## src/rtl/instruction_fetch.sv

```systemverilog
// Instruction fetch unit: issues word-aligned fetch requests with at most one
// outstanding, buffers {pc, word} pairs in a 2-entry FIFO toward decode, and
// handles redirects by flushing the FIFO and discarding the in-flight response.
// Optional feature macro: FETCH_ALIGN_CHECK_EN -- a misaligned redirect target
// sets a sticky fetch_error and halts fetching until reset. When the macro is
// undefined, the target's low two bits are forced to zero and fetch_error is 0.
module instruction_fetch #(
   parameter logic [31:0] RESET_VECTOR = 32'h0000_0000
) (
   input  logic        clk,
   input  logic        reset,
   output logic        mem_req_valid,
   input  logic        mem_req_ready,
   output logic [31:0] mem_req_addr,
   input  logic        mem_resp_valid,
   input  logic [31:0] mem_resp_data,
   input  logic        redirect_valid,
   input  logic [31:0] redirect_target,
   output logic        instr_valid,
   input  logic        instr_ready,
   output logic [31:0] instruction,
   output logic [31:0] instr_pc,
   output logic        fetch_error
);

   localparam int unsigned XLEN  = 32;
   localparam int unsigned DEPTH = 2;
   localparam int unsigned CNT_W = 2;

   typedef enum logic [1:0] {
      ST_RUN   = 2'd0,
      ST_WAIT  = 2'd1,
      ST_DRAIN = 2'd2,
      ST_HALT  = 2'd3
   } state_e;

   typedef struct packed {
      logic [XLEN-1:0] pc;
      logic [XLEN-1:0] word;
   } fetch_entry_t;

   state_e            state_q, state_d;
   logic [XLEN-1:0]   fetch_pc_q, fetch_pc_d;
   logic [XLEN-1:0]   req_pc_q, req_pc_d;
   fetch_entry_t      fifo_q [DEPTH];
   fetch_entry_t      fifo_d [DEPTH];
   logic              rd_ptr_q, rd_ptr_d;
   logic              wr_ptr_q, wr_ptr_d;
   logic [CNT_W-1:0]  count_q, count_d;

   logic              req_valid_c;
   logic              redirect_c;
   logic              push_c;
   logic              pop_c;
   logic              misaligned_c;
   logic [XLEN-1:0]   target_c;
   fetch_entry_t      head_c;

`ifdef FETCH_ALIGN_CHECK_EN
   assign misaligned_c = (redirect_target[1:0] != 2'b00);
   assign target_c     = redirect_target;
`else
   assign misaligned_c = 1'b0;
   assign target_c     = redirect_target & 32'hFFFF_FFFC;
`endif

   // Next-state, FIFO control and request generation; redirect outranks all else.
   always_comb begin
      state_d     = state_q;
      fetch_pc_d  = fetch_pc_q;
      req_pc_d    = req_pc_q;
      fifo_d      = fifo_q;
      rd_ptr_d    = rd_ptr_q;
      wr_ptr_d    = wr_ptr_q;
      count_d     = count_q;
      push_c      = 1'b0;
      pop_c       = 1'b0;
      redirect_c  = redirect_valid && (state_q != ST_HALT);
      req_valid_c = !reset && (state_q == ST_RUN) &&
                    (count_q != CNT_W'(DEPTH)) && !redirect_valid;

      case (state_q)
         ST_RUN: begin
            if (redirect_c) begin
               state_d = misaligned_c ? ST_HALT : ST_RUN;
            end else if (req_valid_c && mem_req_ready) begin
               req_pc_d   = fetch_pc_q;
               fetch_pc_d = fetch_pc_q + XLEN'(4);
               state_d    = ST_WAIT;
            end
         end
         ST_WAIT, ST_DRAIN: begin
            if (redirect_c) begin
               if (misaligned_c)        state_d = ST_HALT;
               else if (mem_resp_valid) state_d = ST_RUN;
               else                     state_d = ST_DRAIN;
            end else if (mem_resp_valid) begin
               push_c  = (state_q == ST_WAIT);
               state_d = ST_RUN;
            end
         end
         default: begin
            state_d = ST_HALT;
         end
      endcase

      if (redirect_c) begin
         fetch_pc_d = target_c;
      end

      pop_c = (count_q != '0) && instr_ready && !redirect_c;

      if (redirect_c) begin
         rd_ptr_d = 1'b0;
         wr_ptr_d = 1'b0;
         count_d  = '0;
      end else begin
         if (push_c) begin
            fifo_d[wr_ptr_q] = '{pc: req_pc_q, word: mem_resp_data};
            wr_ptr_d         = ~wr_ptr_q;
         end
         if (pop_c) begin
            rd_ptr_d = ~rd_ptr_q;
         end
         count_d = count_q + CNT_W'(push_c) - CNT_W'(pop_c);
      end
   end

   // State, PC and FIFO registers.
   always_ff @(posedge clk) begin
      if (reset) begin
         state_q    <= ST_RUN;
         fetch_pc_q <= RESET_VECTOR;
         req_pc_q   <= '0;
         fifo_q     <= '{default: '0};
         rd_ptr_q   <= 1'b0;
         wr_ptr_q   <= 1'b0;
         count_q    <= '0;
      end else begin
         state_q    <= state_d;
         fetch_pc_q <= fetch_pc_d;
         req_pc_q   <= req_pc_d;
         fifo_q     <= fifo_d;
         rd_ptr_q   <= rd_ptr_d;
         wr_ptr_q   <= wr_ptr_d;
         count_q    <= count_d;
      end
   end

`ifdef FETCH_ALIGN_CHECK_EN
   logic error_q;

   // Sticky misaligned-redirect flag, cleared only by reset.
   always_ff @(posedge clk) begin
      if (reset) begin
         error_q <= 1'b0;
      end else if (redirect_c && misaligned_c) begin
         error_q <= 1'b1;
      end
   end

   assign fetch_error = !reset && error_q;
`else
   assign fetch_error = 1'b0;
`endif

   assign head_c        = fifo_q[rd_ptr_q];
   assign mem_req_valid = req_valid_c;
   assign mem_req_addr  = fetch_pc_q;
   assign instr_valid   = !reset && (count_q != '0);
   assign instruction   = instr_valid ? head_c.word : '0;
   assign instr_pc      = instr_valid ? head_c.pc   : '0;

endmodule

```

## config.mk

```make
export PLATFORM = asap7
export DESIGN_NAME = instruction_fetch
export DESIGN_NICKNAME = d
export VERILOG_FILES = /design/src/rtl/instruction_fetch.sv
export SDC_FILE = /design/constraint.sdc
export NUM_CORES = 1
export LEC_CHECK = 0
export BUFFER_PORTS_ARGS = -buffer_cell BUFx3_ASAP7_75t_R
export CORE_MARGIN = 2
export CORE_UTILIZATION = 55
export CORNER = BC
export DETAILED_ROUTE_END_ITERATION = 10
export MAX_ROUTING_LAYER = M5
export PLACE_DENSITY = 0.79
export SLEW_MARGIN = 30
export SYNTH_ARGS = -nofsm -noshare
export SYNTH_HDL_FRONTEND = slang
export SYNTH_SLANG_ARGS = --single-unit
```

## constraint.sdc

```tcl
# times in ps, capacitances in fF
create_clock -name clk -period 540 [get_ports clk]
set_input_delay 54 -clock clk [delete_from_list [all_inputs] [get_ports clk]]
set_output_delay 54 -clock clk [all_outputs]
set_load 2 [all_outputs]
```

# Word-level counts from Yosys, hierarchy flattened
# Cells that the tools add are included.
# classes
n_addsub	3
n_lt_le_gt_ge	3
n_eq_ne	6
n_mux	20
bitwise	5
n_reduce_logical	23
# ops
op	count
64-bit 2-to-1 mux	4
32-bit 2-to-1 mux	5
128-bit bitwise mux	1
64-bit demux with 1-bit select	1
32-bit by 3-bit adder with 32-bit output (second input constant)	1
2-bit 2-to-1 mux	5
1-bit logical AND	9
2-bit AND reduction	4
2-bit nonzero test	3
2-bit greater-or-equal comparator (second input constant)	2
2-bit != test (second input constant)	2
1-bit inverter with 2-bit output	2
2-bit case mux with 2 select lines	1
2-bit OR reduction	2
1-bit logical NOT	3
1-bit 2-to-1 mux	3
3-bit by 2-bit != test with 1-bit output (second input constant)	1
3-bit != test (second input constant)	1
1-bit inverter	3
3-bit AND reduction	1
2-bit by 1-bit adder with 2-bit output	1
2-bit by 1-bit == test with 1-bit output (second input constant)	1
2-bit == test (second input constant)	1
2-bit logical NOT	1
2 further kinds	2
# totals
ff_bits	198
output_inout_bits	99

# Logic depth before layout (Yosys ltp)
# Gate-level depths: netlist of the first run.
# depth
depth_word	8
depth_mapped	8

# Least setup slack after synthesis of the first run
# OpenSTA, ideal clock, no wires.
# synth_path
path_type	input to register
from	input reset
to	register fetch_pc_q[21], in the netlist mem_req_addr[21]
setup_ps	15.2
t_arrival_ps	214.5
required_time_ps	524.8
setup_slack_ps	310.4
path_stages	8
path_cell_list	BUFx3 INVx1 OA211x2 BUFx3 AND2x4 BUFx2 AND4x1 OA31x2
# synth_via
elab_chain_cells	7
# synth_rtl
item	line_no	rtl
start: declaration	11	input logic reset,
1-bit logical NOT	79	req_valid_c = !reset && (state_q == ST_RUN) &&
1-bit logical AND (2 in a row)	79	
1-bit logical AND	80	(count_q != CNT_W'(DEPTH)) && !redirect_valid;
1-bit logical AND	86	end else if (req_valid_c && mem_req_ready) begin
2-bit nonzero test (no line)	-	
2-bit AND reduction (no line)	-	
end signal: assignment	141	fetch_pc_q <= fetch_pc_d;
end: declaration	43	logic [XLEN-1:0] fetch_pc_q, fetch_pc_d;
# Several ways; a longest one is shown, not always the timed one.
# A chain may end at the register's enable or synchronous reset.

# Final worst setup path of the first run
# layout_path
from	register count_q[0]
to	output instr_pc[10]
# layout_via
elab_chain_cells	3
# layout_rtl
item	line_no	rtl
start: declaration	49	logic [CNT_W-1:0] count_q, count_d;
start signal: assignment	146	count_q <= count_d;
2-bit nonzero test	170	assign instr_valid = !reset && (count_q != '0);
1-bit logical AND	170	
32-bit 2-to-1 mux	172	assign instr_pc = instr_valid ? head_c.pc : '0;
end: declaration	22	output logic [31:0] instr_pc,
# No other way between the ends.

==> impl_metrics.toml, run 1 <==
[run_status]
outcome = "finished, violations left"
violations = "max-slew violations"

[placed_design]
dpl-instance-area_um2 = 146
hpwl_um = 1960
port_buffers = 161
gp_congestion = 0.558

[critical_path]
startpoint = "count_q[0]"
r2r-end = "fifo_q[42]"
cp_max_fo = 63
endpoint = "instr_pc[10]"
r2r_slack_ps = 197
required_ps = 486
end_kind = "output pin"
cp.arrival_ps = 289
critPathLaunchType = "flip-flop"
r2r-start = "state_q[1]"
r2r_cells = 5
crit_type = "flip-flop to output pin"

[logic_synthesis]
async_flop_share_pct = 0
syn_area_per_cell_um2 = 0.126
ys_ff_latch = 190
synthCells = 1086
synth-seq-area-share_pct = 40.6
ys.flop_type = "DFFHQNx1"
synth_warnings = 1
synthesis.area_um2 = 137
synth.distinct_cells = 36

[finish]
antenna_cells = 0
drive_gt1_share_pct = 40.3
fin_util_pct = 64.1
post-route-cell-area_um2 = 154
syn_to_final_growth_pct = 13.0
fill_cells = 1315
fin_nets = 1237

[run]
drv_cap = 0

[sta]
min_period_over_period_pct = 63.5
slew_violations = 66
setup_violations = 0
tns_ps = 0
fin_crit_ps = 343
finalHoldViolations = 0
tightestPinTransition_ps = 370
timing.hold.ws_ps = 6.02
clock-skew-final_ps = 5.06
slew-limit-headroom_pct = -15.7
rsz0062_at_grt = "no"
fmax_ghz = 2.92

[die]
fp.dieW_um = 19.8
num_rows = 57
pin_count = 169
dieArea_um2 = 390
die_h_um = 19.8
start_util_pct = 56.7
core_um2 = 241

[routing]
drc = 0
wirelength_um = 3000
drt_iter0_markers = 396
dr_total_vias = 10300
antenna_left = 0
wire_per_inst_um = 2.31
dr.pass1.iters = 4
vias_per_cell = 7.92

[pwr]
max-vdd-ir-drop_v = 0.00355
leakagePower_nw = 105
power.density_mw_per_mm2 = 7490
power_mw = 1.16

[clocking]
cts_tree = "done"
hold_buffers = 0
cts_setup_buffers = 0
clkSlewWorstSetupHoldPaths_ps = 15
cts_sinks = 190
clock_path_buffers = 2
cts_resized = 0
worstSkewPairLatency_ps = 64
htree_levels = 4
clockRootBuffer = "BUFx4"
cts_buffers = 17

[global_routing]
overflow = 0
grt_max_degree = 187
grt_pass1_vias = 8699
grt_pass1_wl_um = 4580
grt_use_total_pct = 11.6

[hold_path]
hp-class = "input pin to flip-flop"
cell type report:
class / count / area (um^2) / share of cell area (%)
flip-flops and latches: 190 / 55.4 / 35.9
clock inverters: 7 / 1.28 / 0.831
tie cells: 5 / 0.219 / 0.142
inverters: 141 / 6.21 / 4.02
clock buffers: 25 / 5.32 / 3.45
multi-input cells: 642 / 66.7 / 43.2
well taps: 114 / 3.32 / 2.15
repair buffers: 170 / 15.9 / 10.3
cell families (layout without fill, tap and decap cells):
family	after synthesis	after routing	share of synthesized area (%)
buffers and inverters	253	343	10.7
AOI/OAI and AO/OA	303	303	26.0
DFF	190	190	40.6
xor gates and xnor gates	6	6	0.704
other	1	5	0.0320
and+or+nand+nor	333	333	22.0
Yosys cell counts (all sizes together) (3+ instances only):
master / number / area share (%)
OA211: 223 / 19
OR3: 105 / 6.7
OA21: 17 / 1.3
AO22: 9 / 0.86
NAND2: 129 / 8.3
OA31: 3 / 0.48
AND2: 8 / 0.55
OR4: 16 / 1.2
NOR2: 30 / 1.9
AOI211: 4 / 0.51
INV: 141 / 4.5
AO21: 21 / 1.3
AOI21: 3 / 0.26
DFFHQN: 190 / 41
OAI21: 5 / 0.43
AO32: 11 / 0.94
OR2: 7 / 0.45
AND3: 16 / 1.0
OR5: 8 / 0.69
AND4: 9 / 0.67
AO221: 3 / 0.32
XNOR2: 4 / 0.47
NOR3: 3 / 0.35
BUF: 112 / 6.1
cells in the final DEF, fill, tap and decap left out, types with 5 or more instances in the layout:
cell type	count
NOR2x1	30
AO22x1	9
OR3x1	104
AO21x1	21
BUFx3	164
DFFHQNx1	189
OA21x2	17
OR5x1	7
AO32x1	11
AND2x2	7
OAI21x1	5
INVx1	139
NAND2x1	129
TIELOx1	5
OA211x2	223
AND3x1	16
BUFx10	16
AND4x1	9
OR2x2	6
OR4x1	15
worst min path at each step:
stage,startpoint,to,slack [ps],cells after the start
after floorplan,req_pc_q[31],req_pc_q[31],39,1
after global placement,req_pc_q[31],req_pc_q[31],43,1
after detailed placement,req_pc_q[31],req_pc_q[31],42,1
after CTS,mem_req_ready,mem_req_addr[24],3,2
after global routing,mem_req_ready,mem_req_addr[24],3,2
final,mem_req_ready,mem_req_addr[24],6,2
sequential cells by signal (all words and copies together), names as in the netlist:
| register | cells |
|---|---|
| fifo_q | 124 |
| mem_req_addr | 30 |
| req_pc_q | 30 |
| count_q | 2 |
| state_q | 2 |
| rd_ptr_q | 1 |
| wr_ptr_q | 1 |
metrics by stage:
step	cells	worst slack, ps
after floorplan	1090	310
after global placement	1258	191
after detailed placement	1258	193
after CTS	1290	186
after global routing	1294	184
final	1294	197
critical path, stage by stage (launching register included):
cell      delay (ps)
DFFHQNx1          52
INVx1             18
OA21x2            57
OA211x2           59
BUFx3             16
report_power, final:
part	total [mW]	leakage (nW)	internal (mW)	switching (mW)
Clock	0.494	5.63	0.287	0.207
Sequential	0.560	31.3	0.547	0.0131
Combinational	0.101	68.5	0.0501	0.0513
Total	1.16	105	0.885	0.271
layer usage:
metal | GRT usage [%] | up-vias | wire [um]
M3 | 15.7 | 692 | 1320
M6 | - | 0 | 0
M7 | - | - | 0
M4 | 3.54 | 82 | 376
M1 | - | 3952 | -
M2 | 22.8 | 5528 | 1220
M5 | 1.83 | 0 | 79
(Power assumes the default switching activity.)
==> inputs of run 2 (changes only) <==
ABC_AREA = 1   (was default)
CORE_UTILIZATION = 53   (was 55)
clock period = 300 ps   (was 540 ps; I/O delays follow)
==> run 2 against run 1 <==
  * The run now ends clean
  * Global-route usage shrank 0.65 points
  * Via count grew 2.7%
  * Total power is 94% higher
  * Sequential share of layout area decreased by 4.4 points
  * Largest power group unchanged
  * Critical path type unchanged
  * Wire length increased by 0.30%
  * Worst hold slack worse by 2.9 ps
  * Clock-buffer cell count decreased by 3
  * Highest routed layer unchanged
  * Worst setup slack got worse by 180 ps
  * Cell count is 20% higher
  * Combinational power grew to 3.1 times the previous value
==> impl_metrics.toml, run 2 <==
[routing]
wirelength_um = 3000
drt_iter0_markers = 228
antenna_left = 0
dr.pass1.iters = 4
vias_per_cell = 6.76
m2Wirelength_um = 1190
drc = 0
wire_per_inst_um = 1.93
wl_m3_um = 1390
dr_total_vias = 10500
wl_m4_um = 319

[placed_design]
hpwl_um = 2070
port_buffers = 161
post-place-ws_ps = 65.0
dpl.cell_count = 1390
gp_congestion = 0.569

[critical_path]
path_cells = "INVx1 -> OA21x2 -> BUFx3 -> OAI21x1 -> INVx1 -> BUFx3"
critPathLaunchType = "flip-flop"
endpoint = "instr_pc[15]"
cp_max_fo = 15
end_kind = "output pin"
crit_type = "flip-flop to output pin"
r2r_slack_ps = 53
required_ps = 270
startpoint = "count_q[0]"
r2r-end = "mem_req_addr[17]"
r2r_cells = 7
r2r-start = "state_q[1]"
cp.arrival_ps = 256
cpMaxStageDelayCell = "DFFHQNx1"
slowest_delay_ps = 49

[clocking]
cts_setup_buffers = 0
htree_levels = 4
cts_buffers = 17
worstSkewPairLatency_ps = 65
cts_resized = 0
clkSlewWorstSetupHoldPaths_ps = 15
cts_tree = "done"
clockRootBuffer = "BUFx4"
cts_sinks = 190
clock_path_buffers = 2

[sta]
slew-limit-headroom_pct = 45.5
setup_violations = 0
clock-skew-final_ps = 4.93
worst_slack_ps = 14.1
tns_ps = 0
rsz0062_at_grt = "no"
fmax_ghz = 3.50
finalHoldViolations = 0
timing.hold.ws_ps = 3.12
tightestPinTransition_ps = 174
min_period_over_period_pct = 95.3
slew_violations = 0
fin_crit_ps = 286

[global_routing]
grt_pass1_wl_um = 4820
overflow = 0
grt_pass1_vias = 9652
grt_use_total_pct = 11.0
grt_max_degree = 162

[run_status]
outcome = "completed"

[logic_synthesis]
synth_top_area_share_pct = 37.8
synth_comb_area_leader = "compound AO/OA/AOI/OAI gates"
synthTopCellsByArea = "DFFHQNx1, NOR2x1, NAND2x1"
synthCells = 1170
synthesis.area_um2 = 147
yosys.area.top_type = "DFFHQNx1"
synth_xor_area_share_pct = 0.656
syn_area_per_cell_um2 = 0.125
ys_ff_latch = 190
synth_compound_area_share_pct = 27.5
async_flop_share_pct = 0
synthAdderAreaFrac_pct = 0
ys.flop_type = "DFFHQNx1"
synthSimpleGateAreaFrac_pct = 24.4
synth.most_common_cell = "DFFHQNx1"
synth.distinct_cells = 30
synth-seq-area-share_pct = 37.8
synthTopCellsByCount = "DFFHQNx1, NOR2x1, NAND2x1"
synth_warnings = 1

[pwr]
max-vdd-ir-drop_v = 0.00734
power.density_mw_per_mm2 = 12700
leakagePower_nw = 109

[finish]
fin_nets = 1493
antenna_cells = 0
largest_reg_flops = 124
layout_common_cells = "DFFHQNx1, NOR2x1, NAND2x1"
syn_to_final_growth_pct = 20.1
fin_util_pct = 64.5
layout.cells.non_filler = 1557
top_register = "fifo_q"
drive_gt1_share_pct = 40.5
layout_commonest_cell = "DFFHQNx1"

[die]
fp.dieW_um = 20.6
dieArea_um2 = 426
pin_count = 169
die_h_um = 20.6
start_util_pct = 53.7
num_rows = 61
core_um2 = 273

[hold_path]
hp-class = "input pin to flip-flop"
holdPathStages = 5

[run]
drv_cap = 0
[run 2: cell count changes after synthesis, sizes merged, moves of 32 or more]
cell   before  now
NOR2       30  181
OR3       105    2
OA21       17   70
NAND2     129  181
OAI21       5   82
AOI21       3   35
OA211     223  124
[run 2: how the worst min path moves through the flow]
stage                                    from          endpoint
final                     redirect_target[21]  mem_req_addr[21]
after global routing       redirect_target[6]   mem_req_addr[6]
after CTS                      redirect_valid        state_q[0]
after detailed placement  redirect_target[14]  mem_req_addr[14]
after global placement    redirect_target[14]  mem_req_addr[14]
after floorplan           redirect_target[10]  mem_req_addr[10]
[run 2: cell type report]
type	instances	area [um^2]
Multi-Input combinational cell	745	77.1
Clock inverter	9	2.04
Sequential cell	190	55.4
Tie cell	5	0.219
Timing Repair Buffer	316	26.2
Inverter	148	6.63
Clock buffer	22	4.83
Tap cell	122	3.56
Fill cell	1414	97.0
[run 2: critical path: cells and delay by family (launching register included)]
kind	cells	cell delay, ps
AOI/OAI and AO/OA	2	58
DFF	1	49
buffers and inverters	4	77
[run 2: cell families after synthesis]
logic type	Yosys count
compound gates	348
buf+inv	234
flops	190
xor+xnor	6
simple gates	391
other cells	1
[run 2: per-layer routing]
| layer | up-vias | track usage [%] | share of wire [%] |
|---|---|---|---|
| M6 | 0 | - | 0 |
| M2 | 5619 | 19.7 | 40 |
| M1 | 4305 | - | - |
| M5 | 0 | 2.20 | 3.4 |
| M7 | - | - | 0 |
| M3 | 509 | 16.0 | 46 |
| M4 | 97 | 3.27 | 11 |
[run 2: stage by stage]
step / total power, mW / area [um^2]
6_report: 2.24 / 176
5_1_grt: 2.29 / 176
4_1_cts: 2.24 / 175
3_5_place_dp: 1.36 / 159
3_3_place_gp: 1.35 / 159
2_1_floorplan: 1.30 / 147
[run 2: repair_timing]
item                                    CTS  global route
endpoints found under the setup margin    0             0
hold buffers                            125            11
endpoints found under the hold margin    95            11
[run 2: where the power goes]
| part | switching [mW] | total, mW | leakage (nW) | internal, mW |
|---|---|---|---|---|
| Combinational | 0.158 | 0.318 | 72.4 | 0.161 |
| Clock | 0.390 | 0.871 | 5.47 | 0.482 |
| Sequential | 0.0339 | 1.05 | 31.2 | 1.01 |
==> inputs of run 3 (changes only) <==
ABC_AREA = default   (was 1)
BUFFER_PORTS_ARGS = default   (was -buffer_cell BUFx3_ASAP7_75t_R)
CORE_UTILIZATION = 55   (was 53)
DONT_BUFFER_PORTS = 1   (was default)
PLACE_DENSITY = 0.76   (was 0.79)
==> run 3 against run 2 <==
  * Clock skew increased by 0.71 ps
  * Register-to-register slack worse by 14 ps
  * Via count is 0.60% higher
  * Cell area is 13% lower
  * Critical path depth fell by 2
  * Critical endpoint is now instr_pc[12]
  * Largest cell class unchanged
  * First-iteration DRC count is 66% higher
  * Wire length up 6.7%
  * Total power shrank 8.7%
==> impl_metrics.toml, run 3 (synthesis results as in run 1) <==
[routing]
vias_per_cell = 8.03
wirelength_um = 3200
dr_total_vias = 10600
wire_per_inst_um = 2.43
drt_iter0_markers = 378
antenna_left = 0
drc = 0
dr.pass1.iters = 4

[die]
start_util_pct = 56.7
die_h_um = 19.8
core_um2 = 241
num_rows = 57
fp.dieW_um = 19.8
dieArea_um2 = 390
pin_count = 169

[sta]
rsz0062_at_grt = "no"
slew-limit-headroom_pct = 39.9
worst_slack_ps = 16.7
finalHoldViolations = 0
tightestPinTransition_ps = 192
tns_ps = 0
fin_crit_ps = 283
setup_violations = 0
clock-skew-final_ps = 5.65
min_period_over_period_pct = 94.4
fmax_ghz = 3.53
slew_violations = 0

[placed_design]
hpwl_um = 1980
dpl-instance-area_um2 = 134
dpl.cell_count = 1109
post-place-ws_ps = 56.1
port_buffers = 0
gp_congestion = 0.599

[finish]
top_register = "fifo_q"
drive_gt1_share_pct = 41.9
antenna_cells = 0
layout.cells.non_filler = 1320
syn_to_final_growth_pct = 11.9
fin_nets = 1263
fill_cells = 1229
layout_commonest_cell = "OA211x2"
post-route-cell-area_um2 = 153
layout_common_cells = "OA211x2, DFFHQNx1, BUFx2"
largest_reg_flops = 124

[critical_path]
crit_type = "flip-flop to output pin"
cp.arrival_ps = 253
path_delay_family = "compound AO/OA/AOI/OAI gates"
required_ps = 270
r2r-start = "count_q[0]"
cp_max_fo = 40
critPathLaunchType = "flip-flop"
path_buf_inv = 2
cpMaxStageDelayCell = "DFFHQNx2"
startpoint = "count_q[1]"
end_kind = "output pin"
slowest_delay_ps = 55
path_cells = "INVx2 -> OA21x2 -> BUFx6f -> OA211x2"

[hold_path]
hp-start = "instr_ready"
hp-class = "input pin to flip-flop"

[global_routing]
grt_pass1_vias = 9231
grt_max_degree = 138
grt_use_total_pct = 12.3
overflow = 0
grt_pass1_wl_um = 4840

[pwr]
leakagePower_nw = 99.9
max-vdd-ir-drop_v = 0.00757
power.density_mw_per_mm2 = 13400

[clocking]
cts_sinks = 190
cts_tree = "done"
worstSkewPairLatency_ps = 64
clkSlewWorstSetupHoldPaths_ps = 16
cts_buffers = 17
cts_setup_buffers = 0
clock_path_buffers = 2
clockRootBuffer = "BUFx4"
htree_levels = 4

[run_status]
outcome = "completed"

[run]
drv_cap = 0
-- run 3: layout make-up --
class	instances	area (um^2)	share of cell area, %
Clock buffer	27	5.16	3.38
Clock inverter	5	0.671	0.439
Inverter	141	6.24	4.08
Multi-Input combinational cell	644	66.9	43.7
Sequential cell	190	55.5	36.3
Tap cell	114	3.32	2.17
Tie cell	5	0.219	0.143
Timing Repair Buffer	194	14.9	9.76
-- run 3: path summary, 6_finish.rpt --
kind / end / slack, ps / cells after the start
worst max-delay path: instr_pc[12] / 17 / 4
worst min-delay path: rd_ptr_q / 2 / 4
worst max register to register: mem_req_addr[14] / 38 / 7
worst min register to register: req_pc_q[31] / 44 / 1
-- run 3: repair_timing --
item | in CTS | in global routing
setup endpoints to repair | 0 | 26
endpoints found under the hold margin | 101 | 4
gates resized for setup | 0 | 4
hold buffers | 173 | 4
-- run 3: report_power, final --
group / leakage (nW) / switching, mW / total (mW) / internal (mW)
Sequential: 31.4 / 0.0236 / 1.01 / 0.985
Clock: 5.18 / 0.363 / 0.844 / 0.481
Combinational: 63.4 / 0.0976 / 0.188 / 0.0907
-- run 3: stage by stage --
stage | hold slack, ps | total power, mW | util [%]
finish | 1.80 | 2.04 | 63.4
global route | 0.176 | 2.08 | 63.4
CTS | 0.153 | 2.04 | 63.2
detailed placement | 29.1 | 1.17 | 55.5
global placement | 28.8 | 1.17 | 55.5
floorplan | 34.7 | 1.17 | -
-- run 3: tightest hold or removal path: stages --
cell and delay, ps:
INVx1 5, AO21x1 12, XOR2x2 18, AND2x2 12
-- run 3: layer usage --
metal	wire length [um]	GRT usage [%]	vias up
M7	0	-	-
M6	0	-	0
M5	95	1.98	0
M4	453	3.80	91
M3	1450	17.5	838
M2	1210	22.8	5656
M1	-	-	4008
